Note: the PDK is modified. The flow below ran on IHP SG13G2 with a modified .lib file, in which the cells' delays, pin capacitances and power were randomly rescaled. The results are therefore not those of the original IHP SG13G2. The other PDK files (.lef, .gds, wire RC) are unchanged.

### src/rtl/div1024_arbiter_if.sv
// rtl/div1024_arbiter_if.sv - requester, response and div1024 RAM signal bundle for div1024_arbiter
interface div1024_arbiter_if #(
    parameter int N_REQ  = 4,
    parameter int ADDR_W = 10,
    parameter int DATA_W = 16
);
    logic                    arb_en;
    logic [N_REQ-1:0]        req_valid;
    logic [N_REQ*ADDR_W-1:0] req_addr;
    logic [N_REQ-1:0]        req_ready;
    logic [N_REQ-1:0]        rsp_valid;
    logic [DATA_W-1:0]       rsp_data;
    logic                    busy;
    logic [ADDR_W-1:0]       ram_addr;
    logic                    ram_wr_en;
    logic [DATA_W-1:0]       ram_rd_data;

    modport master (
        input  arb_en, req_valid, req_addr, ram_rd_data,
        output req_ready, rsp_valid, rsp_data, busy, ram_addr, ram_wr_en
    );

    modport slave (
        output arb_en, req_valid, req_addr, ram_rd_data,
        input  req_ready, rsp_valid, rsp_data, busy, ram_addr, ram_wr_en
    );
endinterface

### src/rtl/div1024_arbiter.sv
// rtl/div1024_arbiter.sv - round-robin arbiter sharing the div1024 reciprocal RAM, one lookup per clock
// Define DIV_ARB_RAM_OREG_EN when div1024 has its output register enabled (adds one response stage).
module div1024_arbiter #(
    parameter int N_REQ    = 4,
    parameter int ADDR_W   = 10,
    parameter int DATA_W   = 16,
    parameter int INIT_CYC = 8
) (
    input  logic              clk,
    input  logic              rst_n,
    div1024_arbiter_if.master bus
);

`ifdef DIV_ARB_RAM_OREG_EN
    localparam int STAGES = 3;
`else
    localparam int STAGES = 2;
`endif
    localparam int PTR_W = (N_REQ > 1) ? $clog2(N_REQ) : 1;

    typedef enum logic [1:0] {S_WAIT, S_RUN, S_DRAIN, S_IDLE} state_t;

    state_t             state;
    state_t             state_nxt;
    logic [7:0]         init_cnt;
    logic [PTR_W-1:0]   rr_ptr;
    logic [PTR_W-1:0]   ptr_nxt;
    logic [STAGES-1:0]  pipe_vld;
    logic [PTR_W-1:0]   pipe_tag [STAGES];
    logic [DATA_W-1:0]  data_q;
    logic               grant_any;
    logic [PTR_W-1:0]   grant_idx;
    logic [PTR_W:0]     idx_sum;
    logic               handshake;

    // Search starts at rr_ptr and wraps; first valid requester wins.
    always_comb begin
        grant_any = 1'b0;
        grant_idx = rr_ptr;
        idx_sum   = '0;
        for (int k = 0; k < N_REQ; k++) begin
            idx_sum = {1'b0, rr_ptr} + (PTR_W+1)'(k);
            if (idx_sum >= (PTR_W+1)'(N_REQ)) begin
                idx_sum = idx_sum - (PTR_W+1)'(N_REQ);
            end
            if (!grant_any && bus.req_valid[idx_sum[PTR_W-1:0]]) begin
                grant_any = 1'b1;
                grant_idx = idx_sum[PTR_W-1:0];
            end
        end
    end

    assign handshake = (state == S_RUN) && bus.arb_en && grant_any;
    assign ptr_nxt   = (grant_idx == PTR_W'(N_REQ-1)) ? '0 : grant_idx + 1'b1;

    always_comb begin
        bus.req_ready = '0;
        if (handshake) begin
            bus.req_ready = N_REQ'(1) << grant_idx;
        end
    end

    // Response data is taken straight from the RAM in its valid cycle and held afterwards.
    always_comb begin
        bus.rsp_valid = '0;
        bus.rsp_data  = data_q;
        if (pipe_vld[STAGES-1]) begin
            bus.rsp_valid = N_REQ'(1) << pipe_tag[STAGES-1];
            bus.rsp_data  = bus.ram_rd_data;
        end
    end

    assign bus.ram_wr_en = 1'b0;
    assign bus.busy      = (state == S_WAIT) || (state == S_DRAIN) || (|pipe_vld) || handshake;

    // DRAIN leaves on the edge where the final lookup leaves the last stage.
    always_comb begin
        state_nxt = state;
        case (state)
            S_WAIT: begin
                if (init_cnt == 8'(INIT_CYC-1)) begin
                    state_nxt = bus.arb_en ? S_RUN : S_IDLE;
                end
            end
            S_RUN: begin
                if (!bus.arb_en) begin
                    state_nxt = S_DRAIN;
                end
            end
            S_DRAIN: begin
                if (~|pipe_vld[STAGES-2:0]) begin
                    state_nxt = S_IDLE;
                end
            end
            S_IDLE: begin
                if (bus.arb_en) begin
                    state_nxt = S_RUN;
                end
            end
            default: state_nxt = S_WAIT;
        endcase
    end

    always_ff @(posedge clk or negedge rst_n) begin
        if (!rst_n) begin
            state        <= S_WAIT;
            init_cnt     <= '0;
            rr_ptr       <= '0;
            pipe_vld     <= '0;
            data_q       <= '0;
            bus.ram_addr <= '0;
            for (int s = 0; s < STAGES; s++) begin
                pipe_tag[s] <= '0;
            end
        end else begin
            state       <= state_nxt;
            init_cnt    <= (state == S_WAIT) ? init_cnt + 1'b1 : '0;
            pipe_vld    <= {pipe_vld[STAGES-2:0], handshake};
            pipe_tag[0] <= grant_idx;
            for (int s = 1; s < STAGES; s++) begin
                pipe_tag[s] <= pipe_tag[s-1];
            end
            if (pipe_vld[STAGES-1]) begin
                data_q <= bus.ram_rd_data;
            end
            if (handshake) begin
                bus.ram_addr <= bus.req_addr[grant_idx*ADDR_W +: ADDR_W];
                rr_ptr       <= ptr_nxt;
            end
        end
    end

endmodule

### src/flat_wrapper.sv
// flat-port wrapper written by rule: the top's interface ports become plain ports
module div1024_arbiter_flat 
#(
    parameter int N_REQ    = 4,
    parameter int ADDR_W   = 10,
    parameter int DATA_W   = 16,
    parameter int INIT_CYC = 8
)
  (clk, rst_n, bus_arb_en, bus_req_valid, bus_req_addr, bus_ram_rd_data, bus_req_ready, bus_rsp_valid, bus_rsp_data, bus_busy, bus_ram_addr, bus_ram_wr_en);
  div1024_arbiter_if #(.N_REQ(N_REQ), .ADDR_W(ADDR_W), .DATA_W(DATA_W)) bus_i ();
  input  logic clk;
  input  logic rst_n;
  input wire logic [$bits(bus_i.arb_en)-1:0] bus_arb_en;
  input wire logic [$bits(bus_i.req_valid)-1:0] bus_req_valid;
  input wire logic [$bits(bus_i.req_addr)-1:0] bus_req_addr;
  input wire logic [$bits(bus_i.ram_rd_data)-1:0] bus_ram_rd_data;
  output wire logic [$bits(bus_i.req_ready)-1:0] bus_req_ready;
  output wire logic [$bits(bus_i.rsp_valid)-1:0] bus_rsp_valid;
  output wire logic [$bits(bus_i.rsp_data)-1:0] bus_rsp_data;
  output wire logic [$bits(bus_i.busy)-1:0] bus_busy;
  output wire logic [$bits(bus_i.ram_addr)-1:0] bus_ram_addr;
  output wire logic [$bits(bus_i.ram_wr_en)-1:0] bus_ram_wr_en;
  assign bus_i.arb_en = bus_arb_en;
  assign bus_i.req_valid = bus_req_valid;
  assign bus_i.req_addr = bus_req_addr;
  assign bus_i.ram_rd_data = bus_ram_rd_data;
  assign bus_req_ready = bus_i.req_ready;
  assign bus_rsp_valid = bus_i.rsp_valid;
  assign bus_rsp_data = bus_i.rsp_data;
  assign bus_busy = bus_i.busy;
  assign bus_ram_addr = bus_i.ram_addr;
  assign bus_ram_wr_en = bus_i.ram_wr_en;
  div1024_arbiter #(.N_REQ(N_REQ), .ADDR_W(ADDR_W), .DATA_W(DATA_W), .INIT_CYC(INIT_CYC)) u_core (.clk(clk), .rst_n(rst_n), .bus(bus_i));
endmodule
### config.mk
export PLATFORM = ihp-sg13g2
export DESIGN_NAME = div1024_arbiter_flat
export DESIGN_NICKNAME = d
export VERILOG_FILES = /design/src/rtl/div1024_arbiter_if.sv /design/src/rtl/div1024_arbiter.sv /design/src/flat_wrapper.sv
export SDC_FILE = /design/constraint.sdc
export NUM_CORES = 1
export LEC_CHECK = 0
export BUFFER_PORTS_ARGS = -buffer_cell sg13g2_buf_2
export CAP_MARGIN = 0
export CORE_MARGIN = 35
export CORE_UTILIZATION = 40
export CTS_BUF_LIST = sg13g2_buf_8
export DETAILED_ROUTE_END_ITERATION = 10
export LIB_FILES = /design/modified/sg13g2_stdcell_typ_1p20V_25C.lib
export PLACE_DENSITY = 0.74
export SYNTH_ARGS = -nofsm -noshare
export SYNTH_HDL_FRONTEND = slang
export SYNTH_SLANG_ARGS = --single-unit
### constraint.sdc
create_clock -name clk -period 1.4 [get_ports clk]
set_input_delay 0.28 -clock clk [delete_from_list [all_inputs] [get_ports clk]]
set_output_delay 0.28 -clock clk [all_outputs]
set_load 0.01 [all_outputs]
### ihp-sg13g2_excerpts/config.mk
# Excerpt of ihp-sg13g2/config.mk
# The design's config.mk overrides what is set with ?=.
export DONT_USE_CELLS += \
sg13g2_lgcp_1 \
sg13g2_sighold \
sg13g2_slgcp_1 \
sg13g2_dfrbp_2
export MIN_ROUTING_LAYER    ?= Metal2
export MAX_ROUTING_LAYER    ?= Metal5
### ihp-sg13g2_excerpts/tech.lef
# Excerpt of ihp-sg13g2/lef/sg13g2_tech.lef
LAYER Metal1
  TYPE ROUTING ;
  DIRECTION HORIZONTAL ;
  PITCH 0.42 ;
  WIDTH 0.16 ;
END Metal1
LAYER Metal2
  TYPE ROUTING ;
  DIRECTION VERTICAL ;
  PITCH 0.48 ;
  WIDTH 0.20 ;
END Metal2
LAYER Metal3
  TYPE ROUTING ;
  DIRECTION HORIZONTAL ;
  PITCH 0.42 ;
  WIDTH 0.20 ;
END Metal3
LAYER Metal4
  TYPE ROUTING ;
  DIRECTION VERTICAL ;
  PITCH 0.48 ;
  WIDTH 0.20 ;
END Metal4
LAYER Metal5
  TYPE ROUTING ;
  DIRECTION HORIZONTAL ;
  PITCH 0.42 ;
  WIDTH 0.20 ;
END Metal5
# Excerpt of ihp-sg13g2/lef/sg13g2_stdcell.lef
SITE CoreSite
  CLASS CORE ;
  SIZE 0.48 BY 3.78 ;
END CoreSite
### ihp-sg13g2_excerpts/setRC.tcl
# Excerpt of ihp-sg13g2/setRC.tcl
# kohm/um and pF/um, for estimates until the routed wires are extracted.
set_layer_rc -layer Metal2 -resistance 2.53519E-03 -capacitance 1.69121E-04
set_layer_rc -layer Metal3 -resistance 1.54329E-03 -capacitance 1.82832E-04
set_layer_rc -layer Metal4 -resistance 6.31424E-04 -capacitance 1.66454E-04
set_layer_rc -layer Metal5 -resistance 6.84051E-04 -capacitance 8.57431E-05
set_wire_rc -signal -resistance 2.07259E-03 -capacitance 1.73072E-04
set_wire_rc -clock -resistance 2.48603E-03 -capacitance 1.44812E-04
### ihp-sg13g2_excerpts/modified/cells.lib
/* Modified .lib (not the original IHP SG13G2 values) */
/* Excerpt of the modified library that the flow read. Cells: for some kinds of gate, the type with
   the most instances after synthesis of the first run. It also covers part of the worst setup path
   after synthesis of the first run. Delay tables are given for some arcs of that path, cut to the
   rows and columns near its slews and loads. Where several tables fit an arc's edges, the slowest
   sets its delay; tables that set no delay on this path are left out. Further tables are examples,
   with their first few index points only. Other cells, attributes and tables are omitted. */
/* /design/modified/sg13g2_stdcell_typ_1p20V_25C.lib (modified) */
library (sg13g2_stdcell_typ_1p20V_25C) {
  delay_model : table_lookup;
  capacitive_load_unit (1,pf);
  leakage_power_unit : "1pW";
  time_unit : "1ns";
  voltage_unit : "1V";
  nom_voltage : 1.2;
  power_lut_template (POWER_7x7ds1) {
    variable_1 : input_transition_time;
    variable_2 : total_output_net_capacitance;
  }
  lu_table_template (TIMING_DELAY_7x7ds1) {
    variable_1 : input_net_transition;
    variable_2 : total_output_net_capacitance;
  }
  power_lut_template (passive_POWER_7x1ds1) {
    variable_1 : input_transition_time;
  }
  cell (sg13g2_a21oi_1) {
    area : 9.072;
    cell_leakage_power : 196.9;
    pin (Y) {
      direction : "output";
      function : "!((A1*A2)+B1)";
    }
    pin (A1) {
      direction : "input";
      capacitance : 0.00289336;
    }
    pin (A2) {
      direction : "input";
      capacitance : 0.00292751;
    }
    pin (B1) {
      direction : "input";
      capacitance : 0.00276316;
    }
  }
  cell (sg13g2_a221oi_1) {
    area : 14.5152;
    pin (Y) {
      direction : "output";
      function : "!((A1*A2)+(B1*B2)+C1)";
      timing () {
        related_pin : "B1";
        timing_sense : negative_unate;
        timing_type : combinational;
        when : "(A1 * !A2 * B2 * !C1)";
        cell_rise (TIMING_DELAY_7x7ds1) {
          index_1 ("0.0186, 0.0966, 0.174");
          index_2 ("0.001, 0.0234");
          values ( \
            "0.0982987, 0.305119", \
            "0.125768, 0.335729", \
            "0.145834, 0.362475" \
          );
        }
      }
    }
    pin (A1) {
      direction : "input";
      capacitance : 0.00284789;
    }
    pin (A2) {
      direction : "input";
      capacitance : 0.00288237;
    }
    pin (B1) {
      direction : "input";
      capacitance : 0.00280755;
    }
    pin (B2) {
      direction : "input";
      capacitance : 0.00289977;
    }
    pin (C1) {
      direction : "input";
      capacitance : 0.00274166;
    }
  }
  cell (sg13g2_and3_1) {
    area : 12.7008;
    cell_leakage_power : 139.329;
    pin (X) {
      direction : "output";
      function : "(A*B*C)";
      timing () {
        related_pin : "A";
        timing_sense : positive_unate;
        timing_type : combinational;
        cell_rise (TIMING_DELAY_7x7ds1) {
          index_1 ("0.0186, 0.0966, 0.174");
          index_2 ("0.001, 0.0234");
          values ( \
            "0.0890014, 0.163853", \
            "0.120483, 0.19584", \
            "0.143401, 0.220277" \
          );
        }
      }
    }
    pin (A) {
      direction : "input";
      capacitance : 0.00174965;
    }
    pin (B) {
      direction : "input";
      capacitance : 0.00173494;
    }
    pin (C) {
      direction : "input";
      capacitance : 0.00174051;
    }
  }
  cell (sg13g2_buf_1) {
    area : 7.2576;
    cell_leakage_power : 196.364;
    pin (X) {
      direction : "output";
      function : "A";
    }
    pin (A) {
      direction : "input";
      capacitance : 0.00194652;
    }
  }
  cell (sg13g2_buf_2) {
    area : 9.072;
    pin (X) {
      direction : "output";
      function : "A";
      timing () {
        related_pin : "A";
        timing_sense : positive_unate;
        timing_type : combinational;
        cell_rise (TIMING_DELAY_7x7ds1) {
          index_1 ("0.0966, 0.174");
          index_2 ("0.001, 0.0468");
          values ( \
            "0.109405, 0.192726", \
            "0.137748, 0.222802" \
          );
        }
      }
    }
    pin (A) {
      direction : "input";
      capacitance : 0.00225256;
    }
  }
  cell (sg13g2_buf_8) {
    area : 23.5872;
    pin (X) {
      direction : "output";
      function : "A";
      timing () {
        related_pin : "A";
        timing_sense : positive_unate;
        timing_type : combinational;
        cell_rise (TIMING_DELAY_7x7ds1) {
          index_1 ("0.0966, 0.174, 0.3294");
          index_2 ("0.001, 0.1872");
          values ( \
            "0.109604, 0.196203", \
            "0.138383, 0.22728", \
            "0.179997, 0.274116" \
          );
        }
      }
    }
    pin (A) {
      direction : "input";
      capacitance : 0.00736657;
    }
  }
  cell (sg13g2_dfrbpq_1) {
    area : 48.9888;
    cell_leakage_power : 857.667;
    pin (Q) {
      direction : "output";
      function : "IQ";
      timing () {
        related_pin : "CLK";
        timing_sense : non_unate;
        timing_type : rising_edge;
        cell_rise (TIMING_DELAY_7x7ds1) {
          index_1 ("0.0186, 0.0966");
          index_2 ("0.001, 0.0234, 0.039");
          values ( \
            "0.115671, 0.163951, 0.196005", \
            "0.143473, 0.192179, 0.224319" \
          );
        }
      }
    }
    pin (CLK) {
      direction : "input";
      capacitance : 0.00282507;
      internal_power () {
        rise_power (passive_POWER_7x1ds1) {
          index_1 ("0.0186, 0.0966, 0.174");
          values ( \
            "0.0114887, 0.0110869, 0.0111144" \
          );
        }
      }
    }
    pin (D) {
      direction : "input";
      capacitance : 0.00144801;
    }
    pin (RESET_B) {
      direction : "input";
      capacitance : 0.00518839;
    }
    ff (IQ,IQN) {
      clear : "RESET_B'";
      clocked_on : "CLK";
      next_state : "D";
    }
  }
  cell (sg13g2_inv_1) {
    area : 5.4432;
    cell_leakage_power : 66.1534;
    pin (Y) {
      direction : "output";
      function : "!(A)";
      timing () {
        related_pin : "A";
        timing_sense : negative_unate;
        timing_type : combinational;
        cell_rise (TIMING_DELAY_7x7ds1) {
          index_1 ("0.0186, 0.0966, 0.174");
          index_2 ("0.001, 0.0234, 0.039");
          values ( \
            "0.0242663, 0.100178, 0.151202", \
            "0.0470034, 0.150307, 0.203364", \
            "0.058362, 0.190015, 0.24926" \
          );
        }
      }
    }
    pin (A) {
      direction : "input";
      capacitance : 0.00203589;
    }
  }
  cell (sg13g2_mux2_1) {
    area : 18.144;
    cell_leakage_power : 278.363;
    pin (X) {
      direction : "output";
      function : "(!S*A0)+(S*A1)";
      timing () {
        related_pin : "A0";
        timing_sense : positive_unate;
        timing_type : combinational;
        cell_rise (TIMING_DELAY_7x7ds1) {
          index_1 ("0.0186, 0.0966, 0.174");
          index_2 ("0.001, 0.0234, 0.039");
          values ( \
            "0.101091, 0.191455, 0.248255", \
            "0.146533, 0.237323, 0.294246", \
            "0.177456, 0.269389, 0.326495" \
          );
        }
      }
      internal_power () {
        related_pin : "S";
        rise_power (POWER_7x7ds1) {
          index_1 ("0.0186, 0.0966");
          index_2 ("0.001, 0.0234");
          values ( \
            "0.00880447, 0.00917365", \
            "0.00871587, 0.00906633" \
          );
        }
      }
    }
    pin (A0) {
      direction : "input";
      capacitance : 0.00208541;
    }
    pin (A1) {
      direction : "input";
      capacitance : 0.00216346;
    }
    pin (S) {
      direction : "input";
      capacitance : 0.00378773;
    }
  }
  cell (sg13g2_nand2_1) {
    area : 7.2576;
    cell_leakage_power : 85.3079;
    pin (Y) {
      direction : "output";
      function : "!(A*B)";
      timing () {
        related_pin : "A";
        timing_sense : negative_unate;
        timing_type : combinational;
        cell_fall (TIMING_DELAY_7x7ds1) {
          index_1 ("0.0186, 0.0966");
          index_2 ("0.001, 0.0234");
          values ( \
            "0.0292448, 0.120418", \
            "0.0513433, 0.160631" \
          );
        }
      }
    }
    pin (A) {
      direction : "input";
      capacitance : 0.00245304;
    }
    pin (B) {
      direction : "input";
      capacitance : 0.0025314;
    }
  }
  cell (sg13g2_nand2b_1) {
    area : 9.072;
    pin (Y) {
      direction : "output";
      function : "!(!A_N*B)";
      timing () {
        related_pin : "A_N";
        timing_sense : positive_unate;
        timing_type : combinational;
        cell_fall (TIMING_DELAY_7x7ds1) {
          index_1 ("0.0186, 0.0966");
          index_2 ("0.001, 0.0234");
          values ( \
            "0.0607708, 0.153925", \
            "0.0920124, 0.185742" \
          );
        }
      }
    }
    pin (A_N) {
      direction : "input";
      capacitance : 0.00190585;
    }
    pin (B) {
      direction : "input";
      capacitance : 0.00257156;
    }
  }
  cell (sg13g2_nor2_1) {
    area : 7.2576;
    cell_leakage_power : 89.5574;
    pin (Y) {
      direction : "output";
      function : "!(A+B)";
      timing () {
        related_pin : "B";
        timing_sense : negative_unate;
        timing_type : combinational;
        cell_rise (TIMING_DELAY_7x7ds1) {
          index_1 ("0.0186, 0.0966, 0.174");
          index_2 ("0.001, 0.0234");
          values ( \
            "0.0333171, 0.157811", \
            "0.0548192, 0.190997", \
            "0.0664337, 0.222262" \
          );
        }
      }
      internal_power () {
        related_pin : "B";
        rise_power (POWER_7x7ds1) {
          index_1 ("0.0186, 0.0966, 0.174");
          index_2 ("0.001, 0.0234, 0.039");
          values ( \
            "0.00289849, 0.00344062, 0.00344388", \
            "0.00279025, 0.00311195, 0.00315804", \
            "0.0029902, 0.00308325, 0.00310796" \
          );
        }
      }
    }
    pin (A) {
      direction : "input";
      capacitance : 0.00234132;
    }
    pin (B) {
      direction : "input";
      capacitance : 0.00224768;
    }
  }
  cell (sg13g2_nor2b_2) {
    area : 12.7008;
    pin (Y) {
      direction : "output";
      function : "!(A+!B_N)";
      timing () {
        related_pin : "B_N";
        timing_sense : positive_unate;
        timing_type : combinational;
        cell_fall (TIMING_DELAY_7x7ds1) {
          index_1 ("0.0186, 0.0966");
          index_2 ("0.001, 0.0468");
          values ( \
            "0.0658466, 0.12199", \
            "0.10043, 0.15756" \
          );
        }
      }
    }
    pin (A) {
      direction : "input";
      capacitance : 0.00436717;
    }
    pin (B_N) {
      direction : "input";
      capacitance : 0.00206396;
    }
  }
  cell (sg13g2_o21ai_1) {
    area : 9.072;
    cell_leakage_power : 141.837;
    pin (Y) {
      direction : "output";
      function : "!((A1+A2)*B1)";
      timing () {
        related_pin : "A1";
        timing_sense : negative_unate;
        timing_type : combinational;
        cell_rise (TIMING_DELAY_7x7ds1) {
          index_1 ("0.0186, 0.0966");
          index_2 ("0.001, 0.0234, 0.039");
          values ( \
            "0.0795414, 0.266116, 0.393871", \
            "0.113464, 0.304678, 0.43277" \
          );
        }
      }
    }
    pin (A1) {
      direction : "input";
      capacitance : 0.00246123;
    }
    pin (A2) {
      direction : "input";
      capacitance : 0.00243864;
    }
    pin (B1) {
      direction : "input";
      capacitance : 0.00234303;
    }
  }
  cell (sg13g2_or2_1) {
    area : 9.072;
    cell_leakage_power : 99.9586;
    pin (X) {
      direction : "output";
      function : "(A+B)";
      timing () {
        related_pin : "A";
        timing_sense : positive_unate;
        timing_type : combinational;
        cell_rise (TIMING_DELAY_7x7ds1) {
          index_1 ("0.0186, 0.0966");
          index_2 ("0.001, 0.0234, 0.039");
          values ( \
            "0.0428387, 0.0929792, 0.125988", \
            "0.0710831, 0.121621, 0.154671" \
          );
        }
      }
    }
    pin (A) {
      direction : "input";
      capacitance : 0.00165406;
    }
    pin (B) {
      direction : "input";
      capacitance : 0.00153907;
    }
  }
  cell (sg13g2_tielo) {
    area : 7.2576;
    cell_leakage_power : 93.1353;
    pin (L_LO) {
      direction : "output";
      function : "0";
    }
  }
  cell (sg13g2_xnor2_1) {
    area : 14.5152;
    cell_leakage_power : 233.72;
    pin (Y) {
      direction : "output";
      function : "!(A^B)";
      timing () {
        related_pin : "A";
        timing_sense : non_unate;
        timing_type : combinational;
        cell_rise (TIMING_DELAY_7x7ds1) {
          index_1 ("0.0186, 0.0966, 0.174");
          index_2 ("0.001, 0.0234");
          values ( \
            "0.0386212, 0.132355", \
            "0.0581758, 0.155194", \
            "0.0703235, 0.174921" \
          );
        }
      }
    }
    pin (A) {
      direction : "input";
      capacitance : 0.00494718;
    }
    pin (B) {
      direction : "input";
      capacitance : 0.00447771;
    }
  }
}
(results with the modified .lib)
### The excerpt's cells in the synthesized netlist of the first run

Instances and area:

| library cell | number | area (um^2) |
|---|---|---|
| dfrbpq_1 | 44 | 2155.5 |
| mux2_1 | 26 | 471.7 |
| nor2_1 | 16 | 116.1 |
| nand2_1 | 8 | 58.1 |
| buf_1 | 6 | 43.5 |
| xnor2_1 | 4 | 58.1 |
| a21oi_1 | 4 | 36.3 |
| nand2b_1 | 4 | 36.3 |
| o21ai_1 | 4 | 36.3 |
| inv_1 | 4 | 21.8 |
| or2_1 | 3 | 27.2 |
| and3_1 | 2 | 25.4 |
| buf_8 | 1 | 23.6 |
| a221oi_1 | 1 | 14.5 |
| nor2b_2 | 1 | 12.7 |
| buf_2 | 1 | 9.1 |
| tielo | 1 | 7.3 |
| types not in the excerpt (16) | 31 | 671.3 |
| all cells | 161 | 3824.7 |

### Worst setup path after synthesis of the first run, arc by arc

No wires, ideal clock.

| start of the path | value |
|---|---|
| path type | input port to output port |
| arrival at the input port | 0.2800 ns |

Arc by arc:

| library cell | arc | edges | input transition (ns) | fanout | load (pF) | cell delay (ns) |
|---|---|---|---|---|---|---|
| nor2b_2 | B_N to Y | fall to fall | 0.0000 | 2 | 0.0042 | 0.0615 |
| nand2b_1 | A_N to Y | fall to fall | 0.0226 | 1 | 0.0028 | 0.0699 |
| a221oi_1 | B1 to Y | fall to rise | 0.0315 | 1 | 0.0023 | 0.1148 |
| buf_2 | A to X | rise to rise | 0.1024 | 6 | 0.0372 | 0.1775 |
| buf_8 | A to X | rise to rise | 0.1014 | 10 | 0.0327 | 0.1262 |
| nand2_1 | A to Y | rise to fall | 0.0389 | 2 | 0.0044 | 0.0495 |
| nor2_1 | B to Y | fall to rise | 0.0493 | 1 | 0.0100 | 0.0936 |

| at the end point | value |
|---|---|
| data arrival time | 0.9730 ns |
| required time | 1.1200 ns |
| setup slack | 0.1470 ns |

(results with the modified .lib)
==> results of run 1 <==
[worst max-delay path: stages]
cell and delay [ns]:
buf_2 0.08, buf_1 0.08, o21ai_1 0.11, o21ai_1 0.13, buf_2 0.15, buf_2 0.11, nor2_1 0.06, buf_2 0.11
[layout by cell type, fill, tap and decap left out, types with 7 or more instances in the layout]
| master | count |
|---|---|
| buf_1 | 16 |
| buf_2 | 104 |
| buf_8 | 11 |
| dfrbpq_1 | 43 |
| inv_1 | 7 |
| mux2_1 | 26 |
| mux4_1 | 10 |
| nand2_1 | 7 |
| nor2_1 | 13 |
[through the flow]
| stage | utilization | TNS, ns | hold WS (ns) | cell area [um^2] | setup WS, ns |
|---|---|---|---|---|---|
| after floorplan | - | 0 | 0.135 | 3820 | 0.147 |
| after global placement | 0.517 | -0.423 | 0.135 | 4760 | -0.0801 |
| after detailed placement | 0.517 | -0.652 | 0.135 | 4760 | -0.0734 |
| after global routing | 0.556 | -0.0991 | 0.145 | 5120 | -0.0362 |
| after CTS | 0.545 | 0 | 0.145 | 5020 | 0.00685 |
| final | 0.556 | 0 | 0.145 | 5120 | 0.0260 |
[synth_stat cells (2+ instances only)]
cell type,instances
nand2b_2,2
or2_1,3
nand2_1,8
and3_1,2
nor2b_1,3
dfrbpq_1,44
xnor2_1,4
mux2_1,26
inv_1,4
a21oi_1,4
mux4_1,10
o21ai_1,4
buf_1,6
nor2_1,16
xor2_1,4
nand2b_1,4
[power groups by stage]
stage	clock network, mW	registers, mW	logic (mW)
final	0.659	2.46	1.19
after global routing	0.713	2.49	1.31
after global placement	0	2.47	1.14
after detailed placement	0	2.47	1.16
after floorplan	0	2.47	0.741
after CTS	0.677	2.46	1.18
[final timing paths]
check | from | to | slack [ns]
setup / recovery | bus_req_valid[3] | bus_req_ready[0] | 0.03
hold / removal | u_core.pipe_tag[2]$_DFF_PN0_ | u_core.pipe_tag[0]$_DFF_PN0_ | 0.14
setup reg to reg | u_core.rr_ptr[0]$_DFFE_PN0P_ | u_core.bus.ram_addr[9]$_DFFE_PN0P_ | 0.06
hold reg to reg | u_core.pipe_tag[2]$_DFF_PN0_ | u_core.pipe_tag[0]$_DFF_PN0_ | 0.14
max in group asynchronous | rst_n | u_core.init_cnt[7]$_DFF_PN0_ | 0.69
min in group asynchronous | rst_n | u_core.data_q[3]$_DFF_PN0_ | 0.29
[registers in the layout (all words and copies together) (netlist names)]
signal and count:
u_core.pipe_vld 2, u_core.pipe_tag 4, u_core.init_cnt 8, u_core.rr_ptr 2, u_core.bus.ram_addr 10, u_core.data_q 16, u_core.state 2
[final cells by class]
| class | count | area (um^2) | share of cell area |
|---|---|---|---|
| Sequential cell | 44 | 2160 | 0.421 |
| Inverter | 4 | 23.6 | 0.00461 |
| Clock inverter | 4 | 21.8 | 0.00425 |
| Timing Repair Buffer | 125 | 1180 | 0.231 |
| Tie cell | 1 | 7.26 | 0.00142 |
| Multi-Input combinational cell | 102 | 1520 | 0.296 |
| Clock buffer | 9 | 212 | 0.0414 |
[layer usage]
metal	track usage	part of all wire	vias up
Metal4	0	0.013	0
Metal1	-	-	861
Metal2	0.0958	0.48	705
Metal3	0.0813	0.51	25
Metal5	0	0	-
[timing repair]
action,in CTS,in global routing
setup buffers,3,1
pin swaps,0,5
gates resized for setup,1,13
hold buffers,0,0
endpoints found under the setup margin,4,12
[kinds of logic (layout without fill, tap and decap cells)]
kind of cell	Yosys count	count (layout)	share of synthesized area
AOI/OAI and AO/OA	12	12	0.0327
xor gates and xnor gates	8	8	0.0304
buffers and inverters	14	142	0.0413
DFF	44	44	0.564
muxes	36	36	0.223
other	1	1	0.00190
and+or+nand+nor	46	46	0.107
==> flow_summary.ini, run 1 <==
[run_status]
status = complete, no violations

[sta]
clock_skew_ns = 0.00218
finalCritPeriodShare = 0.981
worstMarginPinSlew_ns = 0.194
layout_min_cycle_time_ns = 1.37
drv_fanout = 0
slew_headroom = 0.923
hold_violations = 0
setup_viol = 0
timing.fmax_mhz = 728
drv_slew = 0
rsz0062_at_grt = true

[drt]
drc = 0
wl_metal4_um = 120
wire_per_inst_um = 32.8
num_vias = 1591
viasPerCell = 5.51
first_iter_violations = 58
drt_wl_total_um = 9480
wl_metal3_um = 4800
drtPass1Iterations = 4
postRouteAntennaNets = 0
wl_metal2_um = 4560

[pwr]
seqPwrFrac = 0.571
vdd_drop_max_mv = 4.95
pwr-share-clk = 0.153
power.leakage_nw = 476
p_per_area_nw_per_um2 = 841
p_int_mw = 3.40
sw_frac_of_total = 0.211
power_mw = 4.31
pwr-share-comb = 0.276
switching_power_mw = 0.910

[placed_design]
dp_hpwl_um = 7960
portBuffers = 97
dp.cells = 272
gp_congestion = 0.567

[synthesis]
ys_seq_elements = 44
avgSynthCellArea_um2 = 23.8
synthCells = 161
yosysWarnings = 1
synth_top_area_cell = dfrbpq_1
netlist.area_leader.share = 0.564
synth_fp_nets = 224
ys_types = 33
synth_ff_type = dfrbpq_1
yosysSeqAreaShare = 0.564
syn_area_um2 = 3820
synth_area_leaders = dfrbpq_1 (56%), mux2_1 (12%), mux4_1 (10%), nor2_1 (3.0%), nand2_1 (1.5%)

[floorplan]
start_util = 0.415
row_count = 25
die_area_um2 = 28200
die_w_um = 168
core_area_um2 = 9210
fp.dieH_um = 168
pin_count = 99
nWellTaps = 0

[worst_setup_path]
path_class = in2out
startpoint_type = input pin
cp-end-kind = output port
crit_fanout = 5
critPathArrivalTime_ns = 1.09
worst_ep_required_time_ns = 1.12
reg2reg_depth = 7

[grt]
grt.total_usage = 0.0440
grt_pass1_vias = 1716
antenna_found_initial = 0
grt_pass1_wl_um = 13200
grt_max_degree = 9
grt_overflow = 0

[run]
drv_cap = 0

[layout]
nFillCells = 468
syn_to_final_growth_pct = 33.9
drive_gt1_frac = 0.446
nets = 350
n_antenna_cell = 0
instances_no_fill = 289

[worst_hold_path]
min_path_type = reg2reg
hold_depth = 0

[cts]
cts_tree = done
cts.reportedPaths.clkPinSlew_ns = 0.03
cts_buffers = 9
htreeDepth = 3
insertion_delay_ns = 0.20
cts_sinks = 44
ctsLongestPathBuffers = 2
cts-root-buf = buf_8
(Power assumes the default switching activity.)
==> run 2, diff against run 1 <==
--- a/config.mk
+++ b/config.mk
@@ -13,6 +13,7 @@
 export DETAILED_ROUTE_END_ITERATION = 10
 export LIB_FILES = /design/modified/sg13g2_stdcell_typ_1p20V_25C.lib
 export PLACE_DENSITY = 0.74
+export RECOVER_POWER = 100
 export SYNTH_ARGS = -nofsm -noshare
 export SYNTH_HDL_FRONTEND = slang
 export SYNTH_SLANG_ARGS = --single-unit
(results with the modified .lib)
==> flow_summary.ini, run 2 (synthesis gave the netlist of run 1 again) <==
[drt]
wire_per_inst_um = 32.8
drtPass1Iterations = 4
first_iter_violations = 44
postRouteAntennaNets = 0
num_vias = 1587
drt_wl_total_um = 9480
viasPerCell = 5.49
drc = 0

[placed_design]
dp_hpwl_um = 7960
place_ws_ns = -0.0734
portBuffers = 97
gp_congestion = 0.567

[worst_setup_path]
cp_top_family = buffers and inverters
path_class = in2out
reg2reg_depth = 7
crit_fanout = 5
ff2ff_setup_slack_ns = 0.06
cp_slowest_cell = buf_2
crit_start = bus_req_valid[3]
crit_chain = buf_2, buf_1, o21ai_1, o21ai_1, buf_2, buf_1, nor2_2, buf_2
worst_ep_required_time_ns = 1.12
reg2reg_from = u_core.rr_ptr[0]$_DFFE_PN0P_
cp_num_buf_inv = 5
crit_top_cell = buf_2
critPathArrivalTime_ns = 1.10
r2r-end = u_core.bus.ram_addr[9]$_DFFE_PN0P_
cp-end-kind = output port
startpoint_type = input pin
critPathMaxStageDelay_ns = 0.15
worst-path-stages = 8

[floorplan]
fp.dieH_um = 168
row_count = 25
die_w_um = 168
pin_count = 99
core_area_um2 = 9210
start_util = 0.415
nWellTaps = 0
die_area_um2 = 28200

[sta]
final.setup.worst_slack_ns = 0.0216
rsz0062_at_grt = true
worstMarginPinSlew_ns = 0.260
slew_headroom = 0.896
setup_viol = 0
hold_violations = 0
finalCritPeriodShare = 0.985
whs_ns = 0.145
drv_slew = 0
timing.fmax_mhz = 726
clock_skew_ns = 0.00231
layout_min_cycle_time_ns = 1.38
drv_fanout = 0

[layout]
layout_commonest_cell = buf_2
nets = 350
syn_to_final_growth_pct = 33.2
top_register = u_core.data_q
n_antenna_cell = 0
utilization = 0.553
final_cell_mix = buf_2 (89), dfrbpq_1 (43), buf_1 (31)
largest_register_ffs = 16
reg_top3 = u_core.data_q (16), u_core.bus.ram_addr (10), u_core.init_cnt (8)
drive_gt1_frac = 0.394

[grt]
grt_max_degree = 9
grt_pass1_wl_um = 13200
antenna_found_initial = 0
grt_overflow = 0
grt.total_usage = 0.0440
grt_pass1_vias = 1716

[cts]
insertion_delay_ns = 0.20
cts_buffers = 9
cts_sinks = 44
htreeDepth = 3
cts_tree = done
cts.reportedPaths.clkPinSlew_ns = 0.03
cts_hold_buf = 0
ctsLongestPathBuffers = 2
cts-root-buf = buf_8

[pwr]
p_per_area_nw_per_um2 = 840
switching_power_mw = 0.903
seqPwrFrac = 0.574
p_int_mw = 3.38
sw_frac_of_total = 0.211
pwr-share-clk = 0.154
power.leakage_nw = 477
pwr-share-comb = 0.272
vdd_drop_max_mv = 4.95

[run]
drv_cap = 0

[worst_hold_path]
min_from = u_core.pipe_tag[2]$_DFF_PN0_
min_path_type = reg2reg
whs_endpoint = u_core.pipe_tag[0]$_DFF_PN0_
hold_depth = 0

[run_status]
status = complete, no violations
## run 2: changes by cell type in the layout (fill, tap and decap cells not counted)
cell,delta
buf_1,+15
buf_2,-15
## run 2: routing by layer
layer / global-route usage / wire [um] / part of all wire
Metal5: 0 / 0 / 0
Metal4: 0 / 118 / 0.012
Metal3: 0.0813 / 4810 / 0.51
Metal2: 0.0958 / 4550 / 0.48
## run 2: worst max-delay path by stage
stage               slack, ns                                 end
floorplan                0.15                    bus_req_ready[1]
global placement        -0.08  u_core.bus.ram_addr[1]$_DFFE_PN0P_
detailed placement      -0.07  u_core.bus.ram_addr[2]$_DFFE_PN0P_
CTS                     0.007                    bus_req_ready[3]
global route            -0.04                    bus_req_ready[1]
finish                   0.02                    bus_req_ready[1]
## run 2: cell type report
type / count / area, um^2
clock buffer: 9 / 212
clock inverter: 4 / 21.8
fill: 472 / 4110
inverter: 4 / 23.6
multi-input combinational: 102 / 1520
sequential: 44 / 2160
tie: 1 / 7.26
timing repair buffer: 125 / 1150
## run 2: repair_timing
| action | 4_1_cts | 5_1_grt |
|---|---|---|
| pin swaps | 0 | 5 |
| gates resized for setup | 1 | 13 |
| endpoints found under the setup margin | 4 | 12 |
| setup buffers | 3 | 1 |
## run 2: power groups by stage
stage	Clock, mW	Sequential [mW]	Combinational [mW]
5_1_grt	0.713	2.48	1.28
3_5_place_dp	0	2.47	1.16
2_1_floorplan	0	2.47	0.741
4_1_cts	0.677	2.46	1.18
3_3_place_gp	0	2.47	1.14
6_report	0.658	2.46	1.16
## run 2: through the flow
step	power, mW	cells	TNS, ns	area (um^2)
4_1_cts	4.32	288	0	5020
3_3_place_gp	3.60	272	-0.423	4760
2_1_floorplan	3.21	161	0	3820
5_1_grt	4.48	289	-0.0990	5090
3_5_place_dp	3.63	272	-0.652	4760
6_report	4.28	289	0	5090
==> run 3, diff against run 2 <==
--- a/config.mk
+++ b/config.mk
@@ -12,8 +12,8 @@
 export CTS_BUF_LIST = sg13g2_buf_8
 export DETAILED_ROUTE_END_ITERATION = 10
 export LIB_FILES = /design/modified/sg13g2_stdcell_typ_1p20V_25C.lib
-export PLACE_DENSITY = 0.74
-export RECOVER_POWER = 100
+export PLACE_DENSITY = 0.75
+export RECOVER_POWER = 50
 export SYNTH_ARGS = -nofsm -noshare
 export SYNTH_HDL_FRONTEND = slang
 export SYNTH_SLANG_ARGS = --single-unit
(results with the modified .lib)
==> flow_summary.ini, run 3 (synthesis gave the netlist of run 1 again) <==
[floorplan]
core_area_um2 = 9210
nWellTaps = 0
die_w_um = 168
start_util = 0.415
fp.dieH_um = 168
pin_count = 99
row_count = 25
die_area_um2 = 28200

[sta]
setup_viol = 0
clock_skew_ns = 0.00278
layout_min_cycle_time_ns = 1.37
drv_slew = 0
drv_fanout = 0
timing.fmax_mhz = 731
whs_ns = 0.146
tns_ns = 0
slew_headroom = 0.899
finalCritPeriodShare = 0.977
worstMarginPinSlew_ns = 0.253
hold_violations = 0

[pwr]
power.leakage_nw = 463
p_per_area_nw_per_um2 = 840
vdd_drop_max_mv = 5.46

[cts]
htreeDepth = 3
cts.reportedPaths.clkPinSlew_ns = 0.03
cts_sinks = 44
cts_buffers = 9
insertion_delay_ns = 0.20
cts-root-buf = buf_8
cts_hold_buf = 0
ctsLongestPathBuffers = 2
cts_tree = done

[grt]
grt.total_usage = 0.0438
grt_pass1_wl_um = 13100
grt_pass1_vias = 1708
antenna_found_initial = 0
grt_max_degree = 9
grt_overflow = 0

[layout]
layout_commonest_cell = buf_2
final_cell_mix = buf_2 (99), dfrbpq_1 (43), buf_1 (34)
utilization = 0.553
drive_gt1_frac = 0.389
top_register = u_core.data_q
reg_top3 = u_core.data_q (16), u_core.bus.ram_addr (10), u_core.init_cnt (8)
n_antenna_cell = 0
largest_register_ffs = 16
syn_to_final_growth_pct = 33.0
nets = 359
nFillCells = 508

[worst_setup_path]
critPathArrivalTime_ns = 1.09
startpoint_type = input pin
r2r-end = u_core.bus.ram_addr[2]$_DFFE_PN0P_
cp-end-kind = output port
path_class = in2out
reg2reg_from = u_core.rr_ptr[1]$_DFFE_PN0P_
reg2reg_depth = 8
ff2ff_setup_slack_ns = 0.09
worst_ep_required_time_ns = 1.12
crit_fanout = 4

[drt]
drt_wl_total_um = 9230
drc = 0
first_iter_violations = 43
postRouteAntennaNets = 0
num_vias = 1582
viasPerCell = 5.31
drtPass1Iterations = 4
wire_per_inst_um = 31.0

[run]
drv_cap = 0

[run_status]
status = complete, no violations

[worst_hold_path]
whs_endpoint = u_core.pipe_tag[1]$_DFF_PN0_
hold_depth = 0
min_from = u_core.pipe_tag[3]$_DFF_PN0_
min_path_type = reg2reg

[placed_design]
dp_hpwl_um = 7900
portBuffers = 97
gp_congestion = 0.557
-- run 3: changes by cell type in the layout (fill, tap and decap cells not counted) --
| cell | change |
|---|---|
| buf_1 | +3 |
| buf_16 | -1 |
| buf_2 | +10 |
| buf_4 | -1 |
| buf_8 | -2 |
| inv_1 | +1 |
| inv_2 | -1 |
| nor2_1 | +3 |
| nor2_2 | -3 |
-- run 3: layout make-up --
| cell class | instances | area (um^2) | area share |
|---|---|---|---|
| Inverter | 4 | 21.8 | 0.00428 |
| Sequential cell | 44 | 2160 | 0.424 |
| Clock inverter | 4 | 21.8 | 0.00428 |
| Tie cell | 1 | 7.26 | 0.00143 |
| Multi-Input combinational cell | 102 | 1510 | 0.296 |
| Clock buffer | 9 | 212 | 0.0417 |
| Timing Repair Buffer | 134 | 1160 | 0.228 |
-- run 3: through the flow --
stage,power (mW),worst slack (ns),instance area (um^2),instances
2_1_floorplan,3.21,0.147,3820,161
3_3_place_gp,3.60,-0.0484,4750,272
3_5_place_dp,3.63,-0.0943,4750,272
4_1_cts,4.29,0.00634,5000,287
5_1_grt,4.49,-0.0141,5090,298
6_report,4.27,0.0326,5090,298
-- run 3: what timing repair did --
item                                   4_1_cts  5_1_grt
gates resized for setup                      1        3
setup endpoints to repair                    4        4
pin swaps                                    0        2
endpoints found under the hold margin        0        0
setup buffers                                2       11
-- run 3: report_power, final --
group          total [mW]  internal, mW  switching (mW)
Clock               0.653         0.360           0.292
Sequential           2.45          2.35          0.0983
Combinational        1.17         0.683           0.488
Total                4.27          3.39           0.879
-- run 3: metal layers --
metal / track usage / routed length [um] / part of all wire / vias up
Metal3: 0.0719 / 4180 / 0.45 / 13
Metal2: 0.107 / 5000 / 0.54 / 690
Metal1: - / - / - / 879
Metal5: 0 / 0 / 0 / -
Metal4: 0 / 48 / 0.0052 / 0
-- run 3: how the worst max path moves through the flow --
| stage | from | endpoint | slack (ns) | cells after the start |
|---|---|---|---|---|
| after floorplan | bus_req_valid[2] | bus_req_ready[1] | 0.15 | 7 |
| after global placement | bus_req_valid[3] | u_core.bus.ram_addr[6]$_DFFE_PN0P_ | -0.05 | 7 |
| after detailed placement | bus_req_valid[2] | u_core.bus.ram_addr[7]$_DFFE_PN0P_ | -0.09 | 7 |
| after CTS | u_core.rr_ptr[1]$_DFFE_PN0P_ | bus_req_ready[2] | 0.006 | 7 |
| after global routing | bus_req_valid[2] | u_core.bus.ram_addr[7]$_DFFE_PN0P_ | -0.01 | 8 |
| final | bus_req_valid[2] | bus_req_ready[2] | 0.03 | 8 |
-- run 3: critical path: stages --
cell and delay, ns:
buf_2 0.08, nor2b_2 0.08, nand2b_1 0.08, a221oi_1 0.18
buf_2 0.16, nand2b_1 0.09, nor2_1 0.04, buf_2 0.10
